$ cat config.mk
export PLATFORM = ihp-sg13g2
export DESIGN_NAME = cache_arbiter
export DESIGN_NICKNAME = d
export VERILOG_FILES = /design/src/rtl/cache_arb_pkg.sv /design/src/rtl/cache_arbiter_rr_pick2.sv /design/src/rtl/cache_arbiter.sv
export SDC_FILE = /design/constraint.sdc
export NUM_CORES = 1
export LEC_CHECK = 0
export BUFFER_PORTS_ARGS = -buffer_cell sg13g2_buf_1
export CORE_MARGIN = 20
export CORE_UTILIZATION = 50
export DETAILED_ROUTE_END_ITERATION = 6
export PLACE_DENSITY = 0.89
export SYNTH_ARGS = -nofsm -noshare
export SYNTH_HDL_FRONTEND = slang
export SYNTH_HIERARCHICAL = 1
export SYNTH_SLANG_ARGS = --single-unit
export TNS_END_PERCENT = 50
$ cat constraint.sdc
create_clock -name sys_clk -period 1.52 [get_ports sys_clk]
set_clock_uncertainty 0.15 [all_clocks]
set_input_delay 0.228 -clock sys_clk [delete_from_list [all_inputs] [get_ports sys_clk]]
set_output_delay 0.228 -clock sys_clk [all_outputs]
set_load 0.01 [all_outputs]
$ cat src/rtl/cache_arb_pkg.sv
// cache_arb_pkg: shared types for the two-port cache arbiter.
// FSM state encoding and requester port indices.
package cache_arb_pkg;

  typedef enum logic [1:0] {
    IDLE  = 2'd0,
    ISSUE = 2'd1,
    WAIT  = 2'd2,
    ACK   = 2'd3
  } arb_state_e;

  localparam logic PORT_IFETCH = 1'b0;
  localparam logic PORT_DATA   = 1'b1;

endpackage

$ cat src/rtl/cache_arbiter_rr_pick2.sv
// rr_pick2: combinational 2-way round-robin chooser.
// req0/req1 + last grant in -> gnt_valid, gnt_idx out.
module rr_pick2
  import cache_arb_pkg::*;
(
  input  logic req0,
  input  logic req1,
  input  logic last,
  output logic gnt_valid,
  output logic gnt_idx
);

  always_comb begin
    gnt_valid = req0 | req1;
    gnt_idx   = PORT_IFETCH;
    unique case (1'b1)
      (req0 && req1):  gnt_idx = ~last;
      (req1 && !req0): gnt_idx = PORT_DATA;
      (req0 && !req1): gnt_idx = PORT_IFETCH;
      default:         gnt_idx = PORT_IFETCH;
    endcase
  end

endmodule

$ cat src/rtl/cache_arbiter.sv
// cache_arbiter: shares one Cache port between ifetch (0) and data (1).
// Ports: sys_clk, rst_n (sync, active-low); req/addr/wdata/we per
// requester; ack0/ack1, err, rdata back; cache_* to/from the Cache.
module cache_arbiter
  import cache_arb_pkg::*;
#(
  parameter int ADDR_W  = 32,
  parameter int DATA_W  = 32,
  parameter int TIMEOUT = 255
) (
  input  logic              sys_clk,
  input  logic              rst_n,
  input  logic              req0,
  input  logic              req1,
  input  logic [ADDR_W-1:0] addr0,
  input  logic [ADDR_W-1:0] addr1,
  input  logic [DATA_W-1:0] wdata0,
  input  logic [DATA_W-1:0] wdata1,
  input  logic              we0,
  input  logic              we1,
  output logic              ack0,
  output logic              ack1,
  output logic              err,
  output logic [DATA_W-1:0] rdata,
  output logic [ADDR_W-1:0] cache_address,
  output logic [DATA_W-1:0] cache_data_in,
  output logic              cache_write_enable,
  input  logic [DATA_W-1:0] cache_data_out,
  input  logic              cache_data_out_valid
);

  localparam int CNT_W = $clog2(TIMEOUT + 1);
  localparam logic [CNT_W-1:0] CNT_LAST =
    CNT_W'(TIMEOUT - 1);

  arb_state_e        state_q, state_d;
  logic              gnt_q, gnt_d;
  logic              last_q, last_d;
  logic [CNT_W-1:0]  cnt_q, cnt_d;
  logic [ADDR_W-1:0] addr_d;
  logic [DATA_W-1:0] din_d;
  logic              we_d;
  logic [DATA_W-1:0] rdata_d;
  logic              err_d;
  logic              ack0_d, ack1_d;
  logic              pick_valid, pick_idx;

  rr_pick2 u_pick (
    .req0      (req0),
    .req1      (req1),
    .last      (last_q),
    .gnt_valid (pick_valid),
    .gnt_idx   (pick_idx)
  );

  always_ff @(posedge sys_clk) begin
    if (!rst_n) begin
      state_q            <= IDLE;
      gnt_q              <= PORT_IFETCH;
      last_q             <= PORT_DATA;
      cnt_q              <= '0;
      cache_address      <= '0;
      cache_data_in      <= '0;
      cache_write_enable <= 1'b0;
      rdata              <= '0;
      err                <= 1'b0;
      ack0               <= 1'b0;
      ack1               <= 1'b0;
    end else begin
      state_q            <= state_d;
      gnt_q              <= gnt_d;
      last_q             <= last_d;
      cnt_q              <= cnt_d;
      cache_address      <= addr_d;
      cache_data_in      <= din_d;
      cache_write_enable <= we_d;
      rdata              <= rdata_d;
      err                <= err_d;
      ack0               <= ack0_d;
      ack1               <= ack1_d;
    end
  end

  // ack is registered on the WAIT->ACK edge so that it is
  // high exactly during the ACK state.
  always_comb begin
    state_d = state_q;
    gnt_d   = gnt_q;
    last_d  = last_q;
    cnt_d   = cnt_q;
    addr_d  = cache_address;
    din_d   = cache_data_in;
    we_d    = cache_write_enable;
    rdata_d = rdata;
    err_d   = err;
    ack0_d  = 1'b0;
    ack1_d  = 1'b0;
    unique case (state_q)
      IDLE: begin
        we_d = 1'b0;
        if (pick_valid) begin
          gnt_d   = pick_idx;
          last_d  = pick_idx;
          addr_d  = pick_idx ? addr1 : addr0;
          din_d   = pick_idx ? wdata1 : wdata0;
          we_d    = pick_idx ? we1 : we0;
          state_d = ISSUE;
        end
      end
      ISSUE: begin
        // valid still reflects the previous address here
        cnt_d   = '0;
        state_d = WAIT;
      end
      WAIT: begin
        if (cache_data_out_valid) begin
          rdata_d = cache_data_out;
          err_d   = 1'b0;
          we_d    = 1'b0;
          ack0_d  = (gnt_q == PORT_IFETCH);
          ack1_d  = (gnt_q == PORT_DATA);
          state_d = ACK;
        end else if (cnt_q == CNT_LAST) begin
          rdata_d = '0;
          err_d   = 1'b1;
          we_d    = 1'b0;
          ack0_d  = (gnt_q == PORT_IFETCH);
          ack1_d  = (gnt_q == PORT_DATA);
          state_d = ACK;
        end else begin
          cnt_d = cnt_q + CNT_W'(1);
        end
      end
      ACK: begin
        state_d = IDLE;
      end
      default: begin
        state_d = IDLE;
      end
    endcase
  end

endmodule

# ---- Word level (Yosys, flattened, before mapping)
# Cells that the tools add are included.
dict set report word_totals {
  regBits 112
  latchBits 0
  mem_bits_rw 0
  rom_bits 0
  inputBits 167
  mem_count 0
}
dict set report op_classes {
  addsub 1
  multipliers 0
  div_mod_pow 0
  n_lt_le_gt_ge 0
  eq_ne 8
  n_shift 0
  muxes 23
  bitwise_logic 3
  n_reduce_logical 13
}
# op n
set ops {}
lappend ops {{$mux W32} 4}
lappend ops {{$mux W8} 2}
lappend ops {{$pmux W8 S2} 1}
lappend ops {{$mux W1} 10}
lappend ops {{$reduce_and A2 Y1} 5}
lappend ops {{$add A8 B1 Y8 const B} 1}
lappend ops {{$eq A8 B8 Y1 const B} 1}
lappend ops {{$pmux W2 S4} 1}
lappend ops {{$mux W2} 3}
lappend ops {{$ne A2 B2 Y1 const B} 3}
lappend ops {{$reduce_bool A2 Y1} 3}
lappend ops {{$eq A2 B2 Y1 const B} 2}
lappend ops {{$pmux W1 S2} 2}
lappend ops {{$ne A3 B3 Y1 const B} 1}
lappend ops {{$reduce_and A3 Y1} 1}
lappend ops {{$eq A2 B1 Y1 const B} 1}
lappend ops {{$logic_and A1 B1 Y1} 2}
lappend ops {{$logic_not A2 Y1} 1}
lappend ops {{$not A1 Y1} 2}
lappend ops {{$logic_not A1 Y1} 1}
lappend ops {{$or A1 B1 Y1} 1}

# ---- Logic depth before layout (Yosys ltp)
# Gate-level depths: netlist of run 1.
dict set report depth {
  depth_word 6
  ltp_mapped 9
  depth_no_buf 6
}

# ---- By module
# The synthesis of run 1 kept the hierarchy.
# mod instances cells_per_inst area_each_um2 seq_area_each_um2
set by_module_without_submodules {}
lappend by_module_without_submodules {cache_arbiter 1 665 10392.8 5486.7}
lappend by_module_without_submodules {rr_pick2 1 3 23.6 0.0}

# ---- Least setup slack after synthesis of run 1
# Ideal clock, no wire load.
dict set report synth_path {
  path_type {register to register}
  startpoint {register cnt_q[4]}
  endpoint {register rdata[10]}
  setup_ns 0.122
  t_arrival_ns 0.995
  required_ns 1.248
  setup_slack_ns 0.253
  path_stages_with_launch 7
  path_buffers 2
  synth_period_minus_slack_ns 1.267
  path_cell_list {dfrbpq_1 nand4_1 or4_1 buf_4 a21oi_2 buf_8 o21ai_1}
}
dict set report synth_between {
  elab_chain_len 3
}
# item line
set synth_lines {}
lappend synth_lines {{start: declaration} cache_arbiter.sv:39} ;# logic [CNT_W-1:0] cnt_q, cnt_d;
lappend synth_lines {{start signal: assignment} cache_arbiter.sv:73} ;# cnt_q <= cnt_d;
lappend synth_lines {{$eq A8 B8 Y1} cache_arbiter.sv:123} ;# end else if (cnt_q == CNT_LAST) begin
lappend synth_lines {{$reduce_bool A2 Y1 (no line)} --}
lappend synth_lines {{$reduce_and A2 Y1 (no line)} --}
lappend synth_lines {{end signal: assignment} cache_arbiter.sv:77} ;# rdata <= rdata_d;
lappend synth_lines {{end: declaration} cache_arbiter.sv:24} ;# output logic [DATA_W-1:0] rdata,
# Every way passes these cells.
# A chain may end at the register's enable or synchronous reset.

# ---- Final worst setup path of run 1
dict set report layout_path {
  startpoint {register cnt_q[4]}
  endpoint {register rdata[7]}
}
# Same word-level chain as after synthesis.

==> results of run 1 <==
[placed cells by master (no fill, tap or decap), types with 3 or more instances in the layout]
| cell | Yosys | layout |
|---|---|---|
| a21oi_1 | 71 | 71 |
| and2_1 | 65 | 65 |
| buf_1 | 30 | 339 |
| buf_16 | 0 | 16 |
| buf_2 | 12 | 11 |
| buf_4 | 7 | 3 |
| buf_8 | 6 | 6 |
| dfrbpq_1 | 112 | 112 |
| dlygate4sd3_1 | 0 | 32 |
| inv_1 | 8 | 8 |
| nand2_1 | 73 | 73 |
| nand2b_1 | 4 | 4 |
| nand3_1 | 7 | 7 |
| nor2_1 | 72 | 72 |
| nor2b_1 | 67 | 67 |
| nor3_1 | 69 | 69 |
| nor4_1 | 5 | 5 |
| o21ai_1 | 37 | 37 |
| or3_1 | 3 | 3 |
| tiehi | 1 | 112 |
[metrics by stage]
stage                     cells  power, mW  hold slack [ns]
after floorplan             779       5.04           0.0995
after global placement     1082       5.43            0.126
after detailed placement   1082       5.46            0.125
after CTS                  1131       7.89           0.0296
after global routing       1131       8.13           0.0361
final                      1131       7.87           0.0555
[per-layer routing]
layer / part of all wire / vias to the layer above
Metal5: 0 / -
Metal4: 0.035 / 0
Metal3: 0.39 / 158
Metal2: 0.58 / 2520
Metal1: - / 3097
[repair_timing]
| action | in CTS | in global routing |
|---|---|---|
| hold buffers | 32 | 0 |
| hold endpoints to repair | 32 | 0 |
| endpoints found under the setup margin | 0 | 1 |
| resized for setup | 0 | 1 |
[where the power goes]
part	switching (mW)	internal [mW]
Combinational	0.590	0.497
Sequential	0.0855	4.32
Clock	0.808	1.57
Total	1.48	6.39
[area by class of cell]
type / instances / area (um2) / area share
tie: 112 / 813 / 0.0555
inverter: 9 / 50.8 / 0.00347
timing repair buffer: 390 / 3240 / 0.222
sequential: 112 / 5490 / 0.375
multi-input combinational: 491 / 4300 / 0.294
clock buffer: 17 / 749 / 0.0512
[state kept, by name (all words and copies together) (netlist names), 2 cells and up]
name,cells
rdata,32
cache_data_in,32
state_q,2
cache_address,32
cnt_q,8
[worst paths after layout]
check	startpoint	to	slack [ns]	cells after the start
worst min-delay path	wdata1[25]	cache_data_in[25]$_SDFFE_PN0P_	0.06	4
worst max-delay path	cnt_q[4]$_SDFFE_PN0P_	rdata[7]$_SDFFE_PN0P_	0.12	6
worst min register to register	gnt_q$_SDFFE_PN0P_	ack0$_SDFF_PN0_	0.13	1
worst max register to register	cnt_q[4]$_SDFFE_PN0P_	rdata[7]$_SDFFE_PN0P_	0.12	6
[kinds of logic (layout without fill, tap and decap cells)]
logic type | Yosys count | count (layout)
buffers and inverters | 64 | 416
other | 1 | 112
XOR/XNOR | 3 | 3
flip-flops | 112 | 112
AO/OA/AOI/OAI | 112 | 112
multiplexers | 1 | 1
AND/OR/NAND/NOR | 375 | 375
[worst min-delay path: stages]
cell and delay, ns:
buf_1 0.05, a21oi_1 0.07, and2_1 0.09, nor3_1 0.03
==> key figures, run 1 <==
Outcome
  • Status: complete, but fails checks
  • Failing checks: fanout limit

Synth
  • Mux cell area share after synthesis: 0.00174
  • Synthesis Warnings: 4
  • Flop and latch count out of synthesis: 112
  • Synth Area per Inst: 15.6 um2
  • Netlist cell types: 34
  • Synth top cells by count: 112 x dfrbpq_1, 73 x nand2_1, 72 x nor2_1
  • Main combinational cell family by area after synthesis: simple AND/OR/NAND/NOR gates
  • Register area share after synthesis: 0.527
  • Compound-cell area share of the yosys netlist: 0.0991
  • Mapped Area: 10400 um2
  • Post-Syn Instances: 668
  • XOR/XNOR Fraction of Synth Area: 0.00418
  • Top_reg_cell synth: dfrbpq_1
  • Post-synth top area cell: dfrbpq_1
  • Synth area leaders: dfrbpq_1 53%, a21oi_1 6.2%, nor3_1 6.0%
  • Most common cell in the synthesized netlist: dfrbpq_1
  • Simple-gate share of the synthesized area: 0.308
  • Top cell type's share of synthesized area: 0.527

Power
  • Leakage power: 436 nW
  • P per Cell Area: 537 nW/um2
  • Maximum VDD drop: 8.87 mV

Place
  • Hpwl dp: 21700 um
  • Setup Slack @ Placement: 0.112 ns
  • Buffers on Ports: 266
  • Post-DP Area: 13400 um2
  • GP Congestion: 0.598

Cells and area
  • Nets: 1300
  • Synth-to-Final Area Change: 40.6%
  • Design area: 14600 um2
  • ANT cells: 0
  • Final design utilization: 0.727
  • Fraction of layout cells with a size suffix above 1: 0.0363
  • Filler Cells Inserted: 934

Detailed routing
  • DR vias: 5775
  • Mean routed wirelength per cell: 23.4 um
  • Vias per std cell: 5.11
  • WL final: 26400 um
  • Drt first pass iters: 4
  • Routed Antenna Nets: 0
  • Initial DRC count: 342
  • DR WL Metal4: 932 um
  • WL Metal3: 10300 um
  • Metal2 wire length: 15200 um
  • DRC violations left: 0

STA
  • Final Hold Vio Count: 0
  • Final Max Slew Viols: 0
  • Min cycle time layout: 1.40 ns
  • Max Fclk: 713 MHz
  • Setup TNS Final: 0 ns
  • Fin crit share: 0.923
  • Worst Max-Slew Pin Slew: 0.297 ns
  • Max-fanout violation count: 1
  • Rel. slew slack: 0.881
  • RSZ-0062 raised after global routing: no
  • Post-route setup slack: 0.117 ns
  • Setup violators final: 0

Floorplanning
  • Die width: 184 um
  • Total die area: 34000 um2
  • Row count: 37
  • Die Height: 184 um
  • Tapcell count: 0
  • Core area: 20100 um2
  • Initial core utilization: 0.517
  • Io pins: 267

Clock tree
  • Clock buffer depth: 2
  • Clock latency on the worst-skew pair: 0.29 ns
  • Post-CTS setup buffers: 0
  • Num CTS Buffers: 17
  • Root Buffer: buf_8
  • TritonCTS sink count: 112
  • Clock transition at path regs: 0.03 ns
  • H-tree Lvls: 4
  • TritonCTS clock tree: done

GRT
  • Grt peak-use layer: Metal2
  • GR Util All Layers: 0.103
  • Vias in the first global route: 5736
  • Largest net degree at the start of global routing: 17
  • First-pass GRT wire length: 39600 um
  • GR Metal4 Demand/Resource: 0.00120
  • Metal2 track demand over resource: 0.292
  • GRT Metal3 Usage: 0.139
  • Initial antenna violation count: 0
  • GRT overflow: 0

Worst hold path
  • Hold/Removal Path Class: in2reg

Worst setup path
  • Crit. End Element: flop
  • Slowest cell delay on critical path: 0.28 ns
  • CP cell instances: nand4_1 -> or4_1 -> a21oi_2 -> buf_2 -> buf_2 -> o21ai_1
  • Required @ worst endpoint: 1.54 ns
  • CP top delay family: simple AND/OR/NAND/NOR gates
  • Buffers and inverters on the worst path: 2
  • Startpoint Class: flop
  • CP most frequent cell: buf_2
  • CP max FO: 8
  • Critical setup path kind: reg2reg
  • Critical Path AT: 1.42 ns
  • CP max-delay cell: or4_1

Job
  • Max Cap Viol: 0
Power figures use the tool's default switching activity.
==> inputs of run 2 (changes only) <==
--- a/config.mk
+++ b/config.mk
@@ -7,9 +7,9 @@
 export LEC_CHECK = 0
 export BUFFER_PORTS_ARGS = -buffer_cell sg13g2_buf_1
 export CORE_MARGIN = 20
-export CORE_UTILIZATION = 50
+export CORE_UTILIZATION = 45
 export DETAILED_ROUTE_END_ITERATION = 6
-export PLACE_DENSITY = 0.89
+export PLACE_DENSITY = 0.85
 export SYNTH_ARGS = -nofsm -noshare
 export SYNTH_HDL_FRONTEND = slang
 export SYNTH_HIERARCHICAL = 1
==> constraint.sdc (replaced) <==
create_clock -name sys_clk -period 1.2 [get_ports sys_clk]
set_clock_uncertainty 0.15 [all_clocks]
set_input_delay 0.18 -clock sys_clk [delete_from_list [all_inputs] [get_ports sys_clk]]
set_output_delay 0.18 -clock sys_clk [all_outputs]
set_load 0.01 [all_outputs]
==> key figures, run 2 (synthesis gave the netlist of run 1 again) <==
Cells and area
  • Final Non-Filler Cells: 1188 (was 1131)
  • Nets: 1343 (was 1300)
  • Final design utilization: 0.700 (was 0.727)
  • ANT cells: 0 (unchanged)
  • Top flop regs: cache_address: 32 flops, cache_data_in: 32 flops, rdata: 32 flops (unchanged)
  • Multi-input gate area: 4350 um2 (was 4300 um2)
  • Most frequent cells in the layout: 342 x buf_1, 112 x tiehi, 109 x dfrbpq_1 (was 339 x buf_1, 112 x dfrbpq_1, 112 x tiehi)
  • Most common cell after layout, fill and taps aside: buf_1 (unchanged)
  • Filler Cells Inserted: 1060 (was 934)
  • Sequential cell area: 5490 um2 (about the same)
  • Fraction of layout cells with a size suffix above 1: 0.0715 (was 0.0363)
  • Synth-to-Final Area Change: 50.3% (was 40.6%)

Worst hold path
  • Hold depth: 4 (unchanged)
  • Hold/Removal Path Class: in2reg (unchanged)
  • Hold EP: cache_address[31]$_SDFFE_PN0P_ (was cache_data_in[25]$_SDFFE_PN0P_)
  • Worst min-delay path startpoint: addr1[31] (was wdata1[25])

Job
  • Max Cap Viol: 0 (unchanged)

Clock tree
  • Num CTS Buffers: 17 (unchanged)
  • Clock latency on the worst-skew pair: 0.30 ns (was 0.29 ns)
  • Clock buffer depth: 2 (unchanged)
  • TritonCTS clock tree: done (unchanged)
  • TritonCTS sink count: 112 (unchanged)
  • Clock transition at path regs: 0.03 ns (about the same)
  • Root Buffer: buf_8 (unchanged)
  • H-tree Lvls: 4 (unchanged)

Worst setup path
  • Worst reg2reg path depth: 7 (was 6)
  • RR Endpoint: rdata[14]$_SDFFE_PN0P_ (was rdata[7]$_SDFFE_PN0P_)
  • CP most frequent cell: buf_1 (was buf_2)
  • CP max FO: 7 (was 8)
  • CP top delay family: simple AND/OR/NAND/NOR gates (unchanged)
  • CP max-delay cell: or4_1 (unchanged)
  • Worst flop-to-flop path startpoint: cnt_q[4]$_SDFFE_PN0P_ (unchanged)
  • Slowest cell delay on critical path: 0.24 ns (was 0.28 ns)
  • Worst R2R Setup Slack: -0.06 ns (was 0.12 ns)
  • Buffers and inverters on the worst path: 3 (was 2)
  • Crit. End Element: flop (unchanged)
  • Critical setup path kind: reg2reg (unchanged)
  • Critical Path AT: 1.28 ns (was 1.42 ns)
  • Required @ worst endpoint: 1.22 ns (was 1.54 ns)
  • CP cell instances: nand4_1 -> or4_1 -> a21oi_2 -> buf_8 -> buf_1 -> buf_1 -> o21ai_1 (was nand4_1 -> or4_1 -> a21oi_2 -> buf_2 -> buf_2 -> o21ai_1)
  • Startpoint Class: flop (unchanged)

GRT
  • GRT overflow: 0 (unchanged)
  • Initial antenna violation count: 0 (unchanged)
  • First-pass GRT wire length: 41200 um (was 39600 um)
  • GR Util All Layers: 0.0987 (was 0.103)
  • Largest net degree at the start of global routing: 17 (unchanged)
  • Vias in the first global route: 5946 (was 5736)

STA
  • Rel. slew slack: 0.912 (was 0.881)
  • Fin crit share: 1.05 (was 0.923)
  • Setup TNS Final: -0.459 ns (was 0 ns)
  • RSZ-0062 raised after global routing: yes (was no)
  • Final Hold Vio Count: 0 (unchanged)
  • Max Fclk: 795 MHz (was 713 MHz)
  • Post-route setup slack: -0.0583 ns (was 0.117 ns)
  • Final Max Slew Viols: 0 (unchanged)
  • Min cycle time layout: 1.26 ns (was 1.40 ns)
  • Setup violators final: 26 (was 0)
  • Max-fanout violation count: 1 (unchanged)
  • Worst Max-Slew Pin Slew: 0.221 ns (was 0.297 ns)

Floorplanning
  • Core area: 22400 um2 (was 20100 um2)
  • Die Height: 192 um (was 184 um)
  • Die width: 192 um (was 184 um)
  • Tapcell count: 0 (unchanged)
  • Io pins: 267 (unchanged)
  • Row count: 39 (was 37)
  • Initial core utilization: 0.466 (was 0.517)
  • Total die area: 36900 um2 (was 34000 um2)

Place
  • GP Congestion: 0.591 (was 0.598)
  • Setup Slack @ Placement: -0.0959 ns (was 0.112 ns)
  • Buffers on Ports: 266 (unchanged)
  • Placed Instances: 1100 (was 1082)
  • Hpwl dp: 22000 um (was 21700 um)

Detailed routing
  • Vias per std cell: 4.99 (was 5.11)
  • Mean routed wirelength per cell: 23.3 um (was 23.4 um)
  • WL final: 27600 um (was 26400 um)
  • DRC violations left: 0 (unchanged)
  • DR vias: 5934 (was 5775)
  • Routed Antenna Nets: 0 (unchanged)
  • Drt first pass iters: 5 (was 4)
  • Initial DRC count: 366 (was 342)

Power
  • Int Pwr: 8.40 mW (was 6.39 mW)
  • Net switching power: 1.96 mW (was 1.48 mW)
  • Maximum VDD drop: 8.53 mV (was 8.87 mV)
  • Comb pwr share: 0.155 (was 0.138)
  • Sequential power share: 0.538 (was 0.559)
  • Leakage power: 532 nW (was 436 nW)
  • P per Cell Area: 662 nW/um2 (was 537 nW/um2)
  • Clock Power Share: 0.307 (was 0.303)
  • Switching share of power: 0.189 (about the same)

Outcome
  • Failing checks: fanout limit, setup timing (was fanout limit)
  • Status: complete, but fails checks (unchanged)
[run 2: cell count changes in the layout (fill, tap and decap cells not counted), sizes merged]
cell / change
dlygate4sd3: +20
buf: +37
[run 2: layer usage]
metal / track usage / vias to the layer above / wire length [um]
Metal1: - / 3207 / -
Metal2: 0.282 / 2552 / 16500
Metal3: 0.128 / 175 / 9980
Metal4: 0.00341 / 0 / 1170
Metal5: 0 / - / 0
[run 2: power groups by stage]
stage               registers (mW)  logic [mW]  clock network, mW
global placement              5.60        1.42                  0
detailed placement            5.62        1.45                  0
global route                  5.60        1.76               3.37
CTS                           5.57        1.58               3.23
floorplan                     5.66       0.721                  0
finish                        5.57        1.60               3.18
[run 2: layout make-up]
type / instances / area share
repair buffers: 433 / 0.262
inverters: 9 / 0.00324
flip-flops and latches: 112 / 0.351
clock buffers: 31 / 0.0544
multi-input cells: 491 / 0.278
tie cells: 112 / 0.0519
[run 2: worst register-to-register path: stages (launching register included)]
cell and delay [ns]:
dfrbpq_1 0.18, nand4_1 0.17, or4_1 0.24, a21oi_2 0.10, buf_8 0.10, buf_1 0.07
buf_1 0.06, o21ai_1 0.06
[run 2: through the flow]
step | area, um2 | hold WS (ns) | power [mW]
2_1_floorplan | 11200 | 0.0995 | 6.38
5_1_grt | 15700 | 0.00982 | 10.7
3_3_place_gp | 13800 | 0.111 | 7.02
3_5_place_dp | 13800 | 0.112 | 7.07
4_1_cts | 15500 | 0.000910 | 10.4
6_report | 15700 | 0.0126 | 10.4
[run 2: timing repair]
item                                    in CTS  in global routing
endpoints found under the setup margin      39                 75
pin swaps                                    5                  6
setup buffers                                2                  3
hold buffers                                51                  1
resized for setup                            7                 15
hold endpoints to repair                    50                  1
[run 2: worst max path at each step]
stage,endpoint,depth (start not counted),startpoint,slack [ns]
after floorplan,rdata[10]$_SDFFE_PN0P_,6,cnt_q[3]$_SDFFE_PN0P_,-0.06
after global placement,cache_address[2]$_SDFFE_PN0P_,10,req1,-0.04
after detailed placement,cache_address[14]$_SDFFE_PN0P_,7,req0,-0.1
after CTS,cnt_q[5]$_SDFFE_PN0P_,5,cnt_q[4]$_SDFFE_PN0P_,-0.03
after global routing,rdata[14]$_SDFFE_PN0P_,7,cnt_q[4]$_SDFFE_PN0P_,-0.13
final,rdata[14]$_SDFFE_PN0P_,7,cnt_q[4]$_SDFFE_PN0P_,-0.06
